File: src/rtl/ili9341_rx.sv
// ili9341_rx: responder for an 8080-style 8-bit LCD write bus.
// Decodes commands and parameters, tracks the CASET/PASET window and
// the RAMWR pointer, emits one framebuffer write per RGB565 pixel, and
// generates the tearing-effect pulse.
// Ports: clk, rst (sync, high); lcd_data/lcd_we_n/lcd_rs bus in;
// lcd_fmark TE out; fb_we/fb_addr/fb_data pixel write; disp_on, awake.
module ili9341_rx #(
  parameter int WIDTH         = 240,
  parameter int HEIGHT        = 320,
  parameter int FRAME_CYCLES  = 100000,
  parameter int VBLANK_CYCLES = 1000,
  parameter int ADDR_W        = 17
) (
  input  logic              clk,
  input  logic              rst,
  input  logic [7:0]        lcd_data,
  input  logic              lcd_we_n,
  input  logic              lcd_rs,
  output logic              lcd_fmark,
  output logic              fb_we,
  output logic [ADDR_W-1:0] fb_addr,
  output logic [15:0]       fb_data,
  output logic              disp_on,
  output logic              awake
);

  localparam logic [15:0] EC_DEF = 16'(WIDTH - 1);
  localparam logic [15:0] EP_DEF = 16'(HEIGHT - 1);
  localparam logic [15:0] W16    = 16'(WIDTH);
  localparam logic [15:0] H16    = 16'(HEIGHT);
  localparam int CW =
    (FRAME_CYCLES > 1) ? $clog2(FRAME_CYCLES) : 1;
  localparam logic [CW-1:0] CNT_LAST = CW'(FRAME_CYCLES - 1);

  localparam logic [7:0] C_SWRST   = 8'h01;
  localparam logic [7:0] C_SLPIN   = 8'h10;
  localparam logic [7:0] C_SLPOUT  = 8'h11;
  localparam logic [7:0] C_DISPOFF = 8'h28;
  localparam logic [7:0] C_DISPON  = 8'h29;
  localparam logic [7:0] C_CASET   = 8'h2A;
  localparam logic [7:0] C_PASET   = 8'h2B;
  localparam logic [7:0] C_RAMWR   = 8'h2C;
  localparam logic [7:0] C_TEOFF   = 8'h34;
  localparam logic [7:0] C_TEON    = 8'h35;
  localparam logic [7:0] C_RAMWRC  = 8'h3C;

  localparam logic [1:0] K_CASET = 2'd0;
  localparam logic [1:0] K_PASET = 2'd1;
  localparam logic [1:0] K_TEON  = 2'd2;

  typedef enum logic [1:0] {
    S_CMD,
    S_PARAM,
    S_PIXEL,
    S_SKIP
  } state_t;

  state_t r_state, w_state_nx;

  logic        r_we1, r_we2, r_we3;
  logic [7:0]  r_d1, r_d2;
  logic        r_rs1, r_rs2;

  logic [15:0] r_sc, r_ec, r_sp, r_ep;
  logic [15:0] r_col, r_page;
  logic        r_te_en, r_disp, r_awake;
  logic        r_have_hi;
  logic [7:0]  r_hi;
  logic [1:0]  r_pcnt, r_pkind;
  logic [7:0]  r_p0, r_p1, r_p2;
  logic        r_fb_we;
  logic [ADDR_W-1:0] r_fb_addr;
  logic [15:0] r_fb_data;
  logic [CW-1:0] r_cnt;

  logic        w_acc, w_cmd, w_dat, w_srst;
  logic        w_plast, w_inr;
  logic [15:0] w_ec, w_ep;
  logic [ADDR_W-1:0] w_addr;

  // Data and rs ride the same two stages as the strobe, so the
  // byte in r_d2 is the one present when lcd_we_n rose.
  always_ff @(posedge clk) begin
    if (rst) begin
      r_we1 <= 1'b1;
      r_we2 <= 1'b1;
      r_we3 <= 1'b1;
      r_d1  <= 8'h00;
      r_d2  <= 8'h00;
      r_rs1 <= 1'b0;
      r_rs2 <= 1'b0;
    end else begin
      r_we1 <= lcd_we_n;
      r_we2 <= r_we1;
      r_we3 <= r_we2;
      r_d1  <= lcd_data;
      r_d2  <= r_d1;
      r_rs1 <= lcd_rs;
      r_rs2 <= r_rs1;
    end
  end

  assign w_acc  = r_we2 & ~r_we3;
  assign w_cmd  = w_acc & ~r_rs2;
  assign w_dat  = w_acc & r_rs2;
  assign w_srst = w_cmd && (r_d2 == C_SWRST);

  assign w_plast = (r_pkind == K_TEON) || (r_pcnt == 2'd3);

  // An inverted window collapses to its start column/page.
  assign w_ec   = (r_sc > r_ec) ? r_sc : r_ec;
  assign w_ep   = (r_sp > r_ep) ? r_sp : r_ep;
  assign w_inr  = (r_col < W16) && (r_page < H16);
  assign w_addr = ADDR_W'(r_page) * ADDR_W'(WIDTH)
                + ADDR_W'(r_col);

  always_ff @(posedge clk) begin
    if (rst) r_state <= S_CMD;
    else     r_state <= w_state_nx;
  end

  always_comb begin
    w_state_nx = r_state;
    if (w_cmd) begin
      case (r_d2)
        C_CASET, C_PASET, C_TEON: w_state_nx = S_PARAM;
        C_RAMWR, C_RAMWRC:        w_state_nx = S_PIXEL;
        C_TEOFF, C_SLPIN, C_SLPOUT,
        C_DISPON, C_DISPOFF,
        C_SWRST:                  w_state_nx = S_CMD;
        default:                  w_state_nx = S_SKIP;
      endcase
    end else if (w_dat && r_state == S_PARAM && w_plast) begin
      w_state_nx = S_CMD;
    end
  end

  always_ff @(posedge clk) begin
    if (rst || w_srst) begin
      r_sc      <= 16'h0000;
      r_ec      <= EC_DEF;
      r_sp      <= 16'h0000;
      r_ep      <= EP_DEF;
      r_col     <= 16'h0000;
      r_page    <= 16'h0000;
      r_te_en   <= 1'b0;
      r_disp    <= 1'b0;
      r_awake   <= 1'b0;
      r_have_hi <= 1'b0;
      r_hi      <= 8'h00;
      r_pcnt    <= 2'd0;
      r_pkind   <= K_CASET;
      r_p0      <= 8'h00;
      r_p1      <= 8'h00;
      r_p2      <= 8'h00;
      r_fb_we   <= 1'b0;
      r_fb_addr <= '0;
      r_fb_data <= 16'h0000;
    end else begin
      r_fb_we <= 1'b0;
      if (w_cmd) begin
        r_have_hi <= 1'b0;
        r_pcnt    <= 2'd0;
        case (r_d2)
          C_CASET:   r_pkind <= K_CASET;
          C_PASET:   r_pkind <= K_PASET;
          C_TEON:    r_pkind <= K_TEON;
          C_RAMWR: begin
            r_col  <= r_sc;
            r_page <= r_sp;
          end
          C_TEOFF:   r_te_en <= 1'b0;
          C_SLPOUT:  r_awake <= 1'b1;
          C_SLPIN:   r_awake <= 1'b0;
          C_DISPON:  r_disp  <= 1'b1;
          C_DISPOFF: r_disp  <= 1'b0;
          default: ;
        endcase
      end else if (w_dat && r_state == S_PARAM) begin
        r_pcnt <= r_pcnt + 2'd1;
        if (r_pkind == K_TEON) begin
          r_te_en <= 1'b1;
        end else if (r_pcnt == 2'd0) begin
          r_p0 <= r_d2;
        end else if (r_pcnt == 2'd1) begin
          r_p1 <= r_d2;
        end else if (r_pcnt == 2'd2) begin
          r_p2 <= r_d2;
        end else if (r_pkind == K_CASET) begin
          r_sc <= {r_p0, r_p1};
          r_ec <= {r_p2, r_d2};
        end else begin
          r_sp <= {r_p0, r_p1};
          r_ep <= {r_p2, r_d2};
        end
      end else if (w_dat && r_state == S_PIXEL) begin
        if (!r_have_hi) begin
          r_hi      <= r_d2;
          r_have_hi <= 1'b1;
        end else begin
          r_have_hi <= 1'b0;
          r_fb_we   <= w_inr;
          r_fb_data <= {r_hi, r_d2};
          r_fb_addr <= w_addr;
          if (r_col == w_ec) begin
            r_col  <= r_sc;
            r_page <= (r_page == w_ep) ? r_sp
                                       : r_page + 16'd1;
          end else begin
            r_col <= r_col + 16'd1;
          end
        end
      end
    end
  end

  // Free-running frame counter; soft reset leaves it alone.
  always_ff @(posedge clk) begin
    if (rst)                  r_cnt <= '0;
    else if (r_cnt == CNT_LAST) r_cnt <= '0;
    else                      r_cnt <= r_cnt + 1'b1;
  end

  assign lcd_fmark = r_te_en
                   && (32'(r_cnt) < 32'(VBLANK_CYCLES));
  assign fb_we     = r_fb_we;
  assign fb_addr   = r_fb_addr;
  assign fb_data   = r_fb_data;
  assign disp_on   = r_disp;
  assign awake     = r_awake;

endmodule

File: config.mk
export PLATFORM = asap7
export DESIGN_NAME = ili9341_rx
export DESIGN_NICKNAME = d
export VERILOG_FILES = /design/src/rtl/ili9341_rx.sv
export SDC_FILE = /design/constraint.sdc
export NUM_CORES = 1
export LEC_CHECK = 0
export BUFFER_PORTS_ARGS = -buffer_cell BUFx2_ASAP7_75t_R
export CAP_MARGIN = 0
export CORE_MARGIN = 1.5
export CORE_UTILIZATION = 57
export CORNER = BC
export CTS_CLUSTER_SIZE = 40
export DETAILED_ROUTE_END_ITERATION = 12
export PLACE_DENSITY = 0.81
export SYNTH_ARGS = -nofsm -noshare
export SYNTH_HDL_FRONTEND = slang
export SYNTH_SLANG_ARGS = --single-unit
File: constraint.sdc
# times in ps, capacitances in fF
create_clock -name clk -period 630 [get_ports clk]
set_clock_uncertainty 10 [all_clocks]
set_input_delay 126 -clock clk [delete_from_list [all_inputs] [get_ports clk]]
set_output_delay 126 -clock clk [all_outputs]
set_load 0.5 [all_outputs]
**Word level (Yosys, flattened, before mapping)**

Cells that the tools add are included.

- Word-level logic and storage cells: 141
- Input port bits: 12
- Register bits after elaboration: 210
- Output and inout port bits: 37

- $mul: 1
- Bitwise logic cells: 14
- Eq/ne operators: 23
- Muxes and demuxes: 26
- Add/sub/neg operators: 5
- Reductions and logical operators: 39
- Order comparisons: 5

Operators by type and width:

| operator | number |
|---|---|
| two-way mux 16 bit | 15 |
| == test 8 x 6 -> 1 bit (second input constant) | 8 |
| adder 16 x 1 -> 16 bit (second input constant) | 2 |
| == test 16 bit | 2 |
| > comparator 16 bit | 2 |
| adder 17 x 1 -> 17 bit (second input constant) | 1 |
| adder 17 x 16 -> 17 bit | 1 |
| == test 17 bit (second input constant) | 1 |
| less-than comparator 17 x 10 -> 1 bit (second input constant) | 1 |
| == test 8 x 5 -> 1 bit (second input constant) | 2 |
| less-than comparator 16 x 8 -> 1 bit (second input constant) | 1 |
| less-than comparator 16 x 9 -> 1 bit (second input constant) | 1 |
| multiplier 16 x 4 -> 13 bit (second input constant) | 1 |
| AND reduction 4 bit | 4 |
| nonzero test 2 bit | 8 |
| AND reduction 7 bit | 2 |
| one-hot mux 2 bit (3 select lines) | 2 |
| NOT 1 bit | 11 |
| AND reduction 5 bit | 2 |
| == test 2 bit (second input constant) | 4 |
| == test 8 x 1 -> 1 bit (second input constant) | 1 |
| AND reduction 2 bit | 4 |
| logical AND 1 bit | 6 |
| AND reduction 6 bit | 1 |
| 16 further kinds | 30 |

**Longest topological paths before layout**

Gate-level depths: netlist of run 1.

- Word-level depth: 9
- Mapped depth: 19
- Mapped depth without buffers: 18

**Worst setup path before layout of run 1**

Ideal clock, no wire load.

- Path kind: register -> register
- Start: register r_page[3]
- End: register r_fb_addr[16], in the netlist fb_addr[16]
- Path buffers: 1
- Path slack: 87.0 ps
- Data required time: 605.0 ps
- Arrival: 518.0 ps
- Cell stages (with the launch flop): 20
- Clock period less this slack: 543.0 ps
- Setup time: 15.0 ps
- Cell sequence: DFFHQNx1 BUFx2 INVx1 FAx1 INVx1 FAx1 AO211x2 AO221x1 XNOR2x2 FAx1 FAx1 FAx1 NOR2x1 OA31x2 MAJx2 MAJx2 MAJx2 XNOR2x2 AO21x1 AND2x2

- Word-level cells in the longest chain between the ends: 2

Ends and longest elaborated chain:

| item | RTL line | source |
|---|---|---|
| from (decl) | 65 | `logic [15:0] r_col, r_page;` |
| from (signal assigned) | 170 | `r_page <= r_sp;` |
| from (signal assigned) | 207 | `r_page <= (r_page == w_ep) ? r_sp` |
| multiplier 16 x 4 -> 13 bit | 114 | `assign w_addr = ADDR_W'(r_page) * ADDR_W'(WIDTH)` |
| adder 17 x 16 -> 17 bit | 115 | `+ ADDR_W'(r_col);` |
| to (signal assigned) | 204 | `r_fb_addr <= w_addr;` |
| to (decl) | 72 | `logic [ADDR_W-1:0] r_fb_addr;` |

Every way passes these cells.
A chain may end at the register's enable or synchronous reset.

**Worst setup path after layout of run 1**

Same ends and word-level chain as after synthesis.

==> flow_summary.json, run 1 <==
{
  "status": "finished, final reports clean",
  "netlist_instances": 1567,
  "critPathLaunchType": "flip-flop",
  "dp_slack_ps": 41.59,
  "tns_ps": 0,
  "cts_inserted_buffers": 25,
  "antenna-diode-count": 0,
  "num_vias": 13940,
  "avgViaCountPerCell": 8.369,
  "ys_warn_count": 1,
  "timing.final.ws_setup_ps": 41.06,
  "syn-num-nets": 1602,
  "drc": 0,
  "cpMostUsedCell": "FAx1",
  "dp_hpwl_um": 2799,
  "area_growth_pct": 1.782,
  "ys_seq_elements": 210,
  "grt.total_usage_pct": 9.967,
  "die_area_um2": 463.1,
  "crit_path_end_kind": "flip-flop",
  "power_leakage_nw": 139.5,
  "fmax_mhz": 1698,
  "final_layout_size_suffix_gt1_share_pct": 32.61,
  "post_drt_wl_per_cell_um": 2.376,
  "die_w_um": 21.52,
  "cts.root.buffer_cell": "BUFx4",
  "postCtsSetupRepairBufs": 0,
  "cts_tree": "done",
  "antenna_left": 0,
  "clk_pin_slew_worst_paths_ps": 12,
  "nNetsFinal": 1552,
  "drv_slew": 0,
  "hp-class": "flip-flop to flip-flop",
  "std_cell_rows": 68,
  "io_buffers": 48,
  "crit_required_ps": 685,
  "grt.overflow.total": 0,
  "ios": 49,
  "synth_flop_cell": "DFFHQNx1",
  "grt_max_degree": 156,
  "clock-sinks": 210,
  "hold_violations": 0,
  "ir_drop_mv": 2.551,
  "rsz0062_at_grt": "no",
  "clock_path_buffers": 3,
  "grt_pass1_wl_um": 6132,
  "cp_slowest_stage_delay_ps": 65,
  "synthArstFlopShare_pct": 0,
  "synth_seq_area_share_pct": 31.32,
  "setup_viol": 0,
  "cts_resized": 0,
  "p_per_area_mw_per_mm2": 4648,
  "floorplan.initialDensity_pct": 57.65,
  "htree_levels": 1,
  "dpl_cell_area_um2": 193.3,
  "cp_slowest_cell": "DFFHQNx1",
  "die_y_um": 21.52,
  "avgSynthCellArea_um2": 0.1248,
  "drt_wl_total_um": 3959,
  "cp.arrival_ps": 644,
  "worst_pin_slew_ps": 221.9,
  "grt_pass1_vias": 12120,
  "synth.cell_area_um2": 195.5,
  "min_period_ps": 588.9,
  "crit_fanout": 11,
  "synth.distinct_cells": 50,
  "critPathKind": "flip-flop to flip-flop",
  "finalCritPeriodShare_pct": 93.48,
  "core-area_um2": 339.1,
  "maxCapViolations": 0,
  "worstPathCellList": "INVx1 > FAx1 > INVx1 > FAx1 > AO211x2 > AO221x1 > XNOR2x2 > FAx1 > FAx1 > FAx1 > NOR2x1 > OA31x2 > MAJx2 > MAJx2 > MAJx2 > XNOR2x2 > AO21x1 > AND2x2",
  "first_pass_iters": 5,
  "slew_headroom_pct": 30.67,
  "fin_area_um2": 199.0,
  "clk_latency_ps": 75,
  "drt_iter0_drc": 510,
  "ctsHoldBuffers": 0,
  "place_congestion": 0.6007
}
-- kinds of logic (layout without fill, tap and decap cells) --
| logic type | count (synthesis) | count (layout) | synth area share, % |
|---|---|---|---|
| and+or+nand+nor | 518 | 518 | 24.02 |
| AOI/OAI and AO/OA | 419 | 419 | 26.16 |
| buffers and inverters | 312 | 275 | 9.300 |
| DFF | 210 | 210 | 31.32 |
| xor gates and xnor gates | 71 | 71 | 5.862 |
| adders and majority gates | 37 | 37 | 3.341 |
-- synthesized netlist by cell type (all sizes together) (3+ instances only) --
cell | number | area (um2)
AND2 | 54 | 4.724
AND3 | 81 | 7.086
AND4 | 27 | 2.770
AND5 | 7 | 0.9914
AO21 | 60 | 5.249
AO211 | 5 | 1.166
AO22 | 16 | 2.100
AO221 | 18 | 2.639
AO222 | 4 | 0.6998
AO32 | 11 | 1.283
AO33 | 5 | 0.7290
AOI21 | 31 | 3.616
AOI211 | 10 | 1.750
AOI22 | 4 | 0.5832
BUF | 132 | 10.31
DFFHQN | 210 | 61.24
FA | 23 | 4.695
INV | 180 | 7.873
MAJ | 14 | 1.837
NAND2 | 167 | 14.67
NOR2 | 51 | 4.461
NOR3 | 3 | 0.4811
OA21 | 60 | 6.124
OA211 | 140 | 16.33
OA31 | 10 | 2.187
OAI21 | 14 | 1.633
OAI22 | 20 | 2.916
OR2 | 31 | 2.712
OR3 | 64 | 5.599
OR4 | 30 | 3.062
XNOR2 | 43 | 6.955
XOR2 | 28 | 4.505
-- stage by stage --
stage                     utilization [%]  hold slack, ps  cells  total power, mW
after floorplan                         -           20.38   1567           0.5441
after global routing                58.68           20.21   1666           0.9445
after CTS                           58.68           20.55   1666           0.9278
after detailed placement            57.02           21.13   1626           0.5465
after global placement              57.02           20.97   1626           0.5463
final                               58.68           19.61   1666           0.9248
-- state kept, by name, summed over array words and instances, names as in the netlist, 16 cells and up --
| signal | flops |
|---|---|
| r_sp | 16 |
| r_page | 16 |
| fb_data | 16 |
| r_col | 16 |
| r_cnt | 17 |
| r_ec | 16 |
| r_ep | 16 |
| fb_addr | 17 |
| r_sc | 16 |
-- critical path, delay by kind of cell, from the launching register on --
family / cells / cell delay, ps
AO/OA/AOI/OAI: 4 / 90
XOR/XNOR: 2 / 51
adder cells (fa/ha/maj): 8 / 267
buffers and inverters: 2 / 64
flip-flops: 1 / 65
AND/OR/NAND/NOR: 2 / 30
-- layout by cell type, fill, tap and decap left out, drive strengths merged, types with 31 or more instances in the layout --
master / Yosys / final
NAND2: 167 / 167
AO21: 60 / 60
AOI21: 31 / 31
OA211: 140 / 140
XNOR2: 43 / 43
DFFHQN: 210 / 210
NOR2: 51 / 51
AND3: 81 / 81
OR3: 64 / 64
BUF: 132 / 93
AND2: 54 / 54
OR2: 31 / 31
OA21: 60 / 60
INV: 180 / 182
-- power by group --
part           internal (mW)  total, mW  switching [mW]
logic                0.00682     0.0223          0.0154
registers              0.506      0.508         0.00253
clock network          0.214      0.394           0.180
total                  0.726      0.925           0.198
-- per-layer routing --
layer  vias up  GRT usage [%]  wire length [um]
M1        5283              -                 -
M2        7660          23.82              1486
M3         910          20.53              1958
M4          85          2.303               426
M5           2          1.623                87
M6           2              0                 0
M7           -              0                 0
-- cell type report --
class / count / area (um2)
Timing Repair Buffer: 55 / 4.170
Tap cell: 136 / 3.966
Clock buffer: 38 / 5.438
Multi-Input combinational cell: 1045 / 116.1
Sequential cell: 210 / 61.24
Inverter: 180 / 7.873
Clock inverter: 2 / 0.1895
Fill cell: 1743 / 140.1
-- path summary, 6_finish.rpt --
kind | from | to | slack [ps] | cells after the start
worst min-delay path | r_we1 | r_we2 | 20 | 1
worst max-delay path | r_page[3] | fb_addr[16] | 41 | 18
worst max register to register | r_page[3] | fb_addr[16] | 41 | 18
worst min register to register | r_we1 | r_we2 | 20 | 1
(Power assumes the default switching activity.)
==> run 2: changes to the inputs <==
--- a/config.mk
+++ b/config.mk
@@ -12,7 +12,7 @@
 export CORNER = BC
 export CTS_CLUSTER_SIZE = 40
 export DETAILED_ROUTE_END_ITERATION = 12
-export PLACE_DENSITY = 0.81
+export PLACE_DENSITY = 0.86
 export SYNTH_ARGS = -nofsm -noshare
 export SYNTH_HDL_FRONTEND = slang
 export SYNTH_SLANG_ARGS = --single-unit
==> flow_summary.json, run 2 (same netlist as run 1, synthesis figures left out) <==
{
  "clk_latency_ps": 74,
  "cts.root.buffer_cell": "BUFx4",
  "post-place-cells": 1626,
  "floorplan.initialDensity_pct": 57.65,
  "grt.total_usage_pct": 10.05,
  "grt.overflow.total": 0,
  "swShare_pct": 20.70,
  "area_growth_pct": 2.543,
  "num_vias": 13820,
  "tns_ps": 0,
  "worst_pin_slew_ps": 228.5,
  "pwr-share-clk_pct": 47.2,
  "drc": 0,
  "final_common_cell": "DFFHQNx1",
  "drt_wl_total_um": 3964,
  "critPathLaunchType": "flip-flop",
  "ctsHoldBuffers": 0,
  "postCtsSetupRepairBufs": 0,
  "grt_pass1_vias": 12370,
  "die_y_um": 21.52,
  "avgViaCountPerCell": 8.272,
  "post_drt_wl_per_cell_um": 2.372,
  "drt_iter0_drc": 464,
  "io_buffers": 48,
  "crit_path_end_kind": "flip-flop",
  "grt_pass1_wl_um": 6209,
  "hp-class": "flip-flop to flip-flop",
  "setup_viol": 0,
  "htree_levels": 1,
  "final_layout_size_suffix_gt1_share_pct": 32.83,
  "grt_max_degree": 84,
  "clk_pin_slew_worst_paths_ps": 13,
  "place_congestion": 0.5937,
  "min_period_ps": 571.3,
  "status": "finished, final reports clean",
  "drv_slew": 0,
  "maxCapViolations": 0,
  "slew_headroom_pct": 28.58,
  "clock-sinks": 210,
  "cts_resized": 0,
  "p_per_area_mw_per_mm2": 5010,
  "antenna-diode-count": 0,
  "switchingPower_uw": 207.9,
  "rsz0062_at_grt": "no",
  "fmax_mhz": 1750,
  "p_int_uw": 796.2,
  "final_core_util_pct": 59.12,
  "std_cell_rows": 68,
  "clock_path_buffers": 3,
  "first_pass_iters": 4,
  "ios": 49,
  "finalCritPeriodShare_pct": 90.69,
  "hold_violations": 0,
  "cp.arrival_ps": 625,
  "power.total_mw": 1.004,
  "core-area_um2": 339.1,
  "cts_inserted_buffers": 25,
  "final_cell_mix": "210 x DFFHQNx1, 180 x INVx1, 166 x NAND2x1",
  "dp_hpwl_um": 2846,
  "die_area_um2": 463.1,
  "p_comb_share_pct": 2.2,
  "critPathKind": "flip-flop to flip-flop",
  "ir_drop_mv": 2.189,
  "cts_tree": "done",
  "crit_required_ps": 684,
  "nNetsFinal": 1552,
  "antenna_left": 0,
  "power_leakage_nw": 140.9,
  "die_w_um": 21.52,
  "pwr-share-seq_pct": 50.6,
  "final_cells": 1671,
  "crit_fanout": 12
}
-- run 2: changes by cell type in the layout (fill, tap and decap cells not counted) --
cell and change:
BUFx12 +3, BUFx24 +2, BUFx4f -1, INVx3 +2
INVx6 -1
-- run 2: critical path, cell delays in order (launching register included) --
cell and delay, ps:
DFFHQNx1 65, INVx1 35, FAx1 40, INVx1 15
FAx1 63, AO211x2 30, AO221x1 28, XNOR2x2 30
FAx1 22, FAx1 32, FAx1 40, NOR2x1 15
OA31x2 19, MAJx2 23, MAJx2 21, MAJx2 20
XNOR2x2 20, AO21x1 13, AND2x2 15
-- run 2: area by class of cell --
class,instances,area (um2)
inverter,180,7.873
clock inverter,3,0.2187
clock buffer,42,6.896
timing repair buffer,55,4.170
tap,136,3.966
multi-input combinational,1045,116.1
sequential,210,61.24
fill,1641,138.6
-- run 2: path summary, 6_finish.rpt --
| check | from | endpoint | slack, ps | cells after the start |
|---|---|---|---|---|
| worst max-delay path | r_page[1] | fb_addr[16] | 59 | 18 |
| worst min-delay path | r_rs1 | r_rs2 | 22 | 1 |
| worst max register to register | r_page[1] | fb_addr[16] | 59 | 18 |
| worst min register to register | r_rs1 | r_rs2 | 22 | 1 |
-- run 2: power by group through the flow --
stage | clock network, mW | registers, mW | logic (mW)
final | 0.474 | 0.508 | 0.0225
after global routing | 0.490 | 0.508 | 0.0235
after floorplan | 0 | 0.524 | 0.0203
after detailed placement | 0 | 0.524 | 0.0225
after CTS | 0.475 | 0.508 | 0.0225
after global placement | 0 | 0.524 | 0.0222
-- run 2: stage by stage --
step | worst slack (ps) | hold WS (ps) | cell area (um2)
3_5_place_dp | 62.51 | 20.81 | 193.3
5_1_grt | 41.25 | 22.80 | 200.5
2_1_floorplan | 86.98 | 20.38 | 195.5
3_3_place_gp | 73.88 | 21.46 | 193.3
6_report | 58.68 | 21.50 | 200.5
4_1_cts | 65.39 | 21.21 | 200.5
-- run 2: layer usage --
layer  up-vias  wire length, um  global-route usage [%]
M5           0               70                   1.300
M3         946             1988                   20.91
M2        7501             1461                   24.04
M1        5287                -                       -
M7           -                0                       0
M4          88              444                   2.361
M6           0                0                       0
==> run 3: changes to the inputs <==
--- a/config.mk
+++ b/config.mk
@@ -5,6 +5,7 @@
 export SDC_FILE = /design/constraint.sdc
 export NUM_CORES = 1
 export LEC_CHECK = 0
+export ABC_AREA = 1
 export BUFFER_PORTS_ARGS = -buffer_cell BUFx2_ASAP7_75t_R
 export CAP_MARGIN = 0
 export CORE_MARGIN = 1.5
@@ -13,6 +14,7 @@
 export CTS_CLUSTER_SIZE = 40
 export DETAILED_ROUTE_END_ITERATION = 12
 export PLACE_DENSITY = 0.86
+export SETUP_SLACK_MARGIN = 20.0
 export SYNTH_ARGS = -nofsm -noshare
 export SYNTH_HDL_FRONTEND = slang
 export SYNTH_SLANG_ARGS = --single-unit
==> flow_summary.json, run 3 <==
{
  "io_buffers": 48,
  "drv_slew": 0,
  "synth.cell_area_um2": 213.5,
  "clk_latency_ps": 76,
  "crit_path_end_kind": "flip-flop",
  "dpl_cell_area_um2": 213.3,
  "cts_resized": 0,
  "crit_required_ps": 684,
  "die_area_um2": 499.7,
  "synthArstFlopShare_pct": 0,
  "synthTopCellsByArea": "DFFHQNx1 29%, NAND2x1 11%, AOI21x1 9.9%",
  "num_vias": 14490,
  "status": "finished, final reports clean",
  "rr_worst_depth": 18,
  "maxCapViolations": 0,
  "cts_tree": "done",
  "post-place-cells": 1914,
  "avgSynthCellArea_um2": 0.1170,
  "power_leakage_nw": 150.0,
  "clock_path_buffers": 3,
  "area_growth_pct": 3.134,
  "power.total_uw": 997.3,
  "fin_area_um2": 220.2,
  "p_per_area_mw_per_mm2": 4529,
  "r2r_end": "fb_addr[16]",
  "cts.root.buffer_cell": "BUFx4",
  "dp_hpwl_um": 3019,
  "hp-class": "flip-flop to flip-flop",
  "grt.overflow.total": 0,
  "slew_headroom_pct": 15.83,
  "clk_pin_slew_worst_paths_ps": 13,
  "core-area_um2": 370.6,
  "post_drt_wl_per_cell_um": 2.066,
  "die_y_um": 22.35,
  "ir_drop_mv": 1.677,
  "drt_wl_total_um": 4045,
  "synth_common_cells": "276 x INVx1, 269 x NAND2x1, 210 x DFFHQNx1",
  "first_pass_iters": 4,
  "yosys.cell_count.top_type": "INVx1",
  "min_delay_worst_endpoint": "r_we2",
  "grt_pass1_wl_um": 6542,
  "fmax_mhz": 1866,
  "synth.distinct_cells": 36,
  "ys_warn_count": 1,
  "timing.rr.start": "r_page[3]",
  "final_cell_mix": "275 x INVx1, 269 x NAND2x1, 210 x DFFHQNx1",
  "crit_fanout": 8,
  "ios": 49,
  "clock-sinks": 210,
  "synth_flop_cell": "DFFHQNx1",
  "ctsHoldBuffers": 0,
  "antenna_left": 0,
  "antenna-diode-count": 0,
  "hold_violations": 0,
  "grt_pass1_vias": 13390,
  "avgViaCountPerCell": 7.400,
  "cts_inserted_buffers": 25,
  "min_period_ps": 535.9,
  "std_cell_rows": 71,
  "place_congestion": 0.6016,
  "yosysTopAreaCellShare_pct": 28.68,
  "synth_seq_area_share_pct": 28.68,
  "cp.arrival_ps": 590,
  "tns_ps": 0,
  "die_w_um": 22.35,
  "drc": 0,
  "setup_viol": 0,
  "synth_area_leader_cell": "DFFHQNx1",
  "drt_iter0_drc": 345,
  "floorplan.initialDensity_pct": 57.61,
  "ys_seq_elements": 210,
  "grt.total_usage_pct": 9.686,
  "final_common_cell": "INVx1",
  "critPathLaunchType": "flip-flop",
  "finalCritPeriodShare_pct": 85.06,
  "syn-num-nets": 1860,
  "final_cells": 1958,
  "worst_pin_slew_ps": 269.4,
  "htree_levels": 1,
  "final_layout_size_suffix_gt1_share_pct": 21.53,
  "regToRegSetupSlack_ps": 94,
  "hold_depth": 1,
  "critPathKind": "flip-flop to flip-flop",
  "final_core_util_pct": 59.41,
  "rsz0062_at_grt": "no",
  "grt_max_degree": 112,
  "nNetsFinal": 1834,
  "netlist_instances": 1825,
  "postCtsSetupRepairBufs": 0,
  "hp-start": "r_we1"
}
==> run 3: worst max-delay path, cell delays in order (launching register included) <==
cell and delay (ps):
DFFHQNx1 60, INVx1 53, FAx1 46, INVx1 15
FAx1 70, INVx1 37, NAND2x1 15, NAND2x1 13
XOR2x2 27, FAx1 18, FAx1 26, FAx1 31
FAx1 31, INVx1 18, NOR3x1 13, OAI21x1 11
INVx1 9, NAND2x1 8, AOI21x1 8
==> run 3: area by class of cell <==
cell class / instances / area (um2)
Clock inverter: 1 / 0.1166
Multi-Input combinational cell: 1223 / 131.1
Sequential cell: 210 / 61.24
Inverter: 281 / 12.41
Clock buffer: 43 / 6.736
Fill cell: 1769 / 150.4
Tap cell: 142 / 4.141
Timing Repair Buffer: 58 / 4.491
==> run 3: cell families (layout without fill, tap and decap cells) <==
group                      after synthesis  after routing  synth area share, %
buffers and inverters                  392            383                9.930
and+or+nand+nor                        624            624                27.69
xor gates and xnor gates                76             76                5.723
AOI/OAI and AO/OA                      499            499                25.71
DFF                                    210            210                28.68
adders and majority gates               24             24                2.260
==> run 3: worst max-delay path by stage <==
stage | startpoint | end | slack [ps]
3_3_place_gp | r_page[3] | fb_addr[16] | 105
6_report | r_page[3] | fb_addr[16] | 94
3_5_place_dp | r_page[3] | fb_addr[16] | 94
2_1_floorplan | r_page[3] | fb_addr[16] | 142
4_1_cts | r_page[3] | fb_addr[16] | 98
5_1_grt | r_page[3] | fb_addr[16] | 70
==> run 3: metal layers <==
| metal | GRT usage (%) | wire [um] |
|---|---|---|
| M3 | 20.25 | 2021 |
| M4 | 2.137 | 443 |
| M7 | 0.07839 | 3 |
| M2 | 22.69 | 1476 |
| M5 | 1.674 | 100 |
| M6 | 0 | 0 |
==> run 3: where the power goes <==
part / total [mW] / leakage (nW) / switching (mW) / internal (mW)
logic: 0.0291 / 110 / 0.0184 / 0.0106
clock network: 0.460 / 5.87 / 0.189 / 0.271
registers: 0.508 / 33.9 / 0.00226 / 0.505
total: 0.997 / 150 / 0.210 / 0.787
==> run 3: stage by stage <==
stage	worst slack [ps]	hold slack, ps
3_3_place_gp	104.6	20.47
4_1_cts	98.08	19.90
2_1_floorplan	141.5	20.38
6_report	94.14	19.14
5_1_grt	70.47	19.77
3_5_place_dp	94.28	20.92
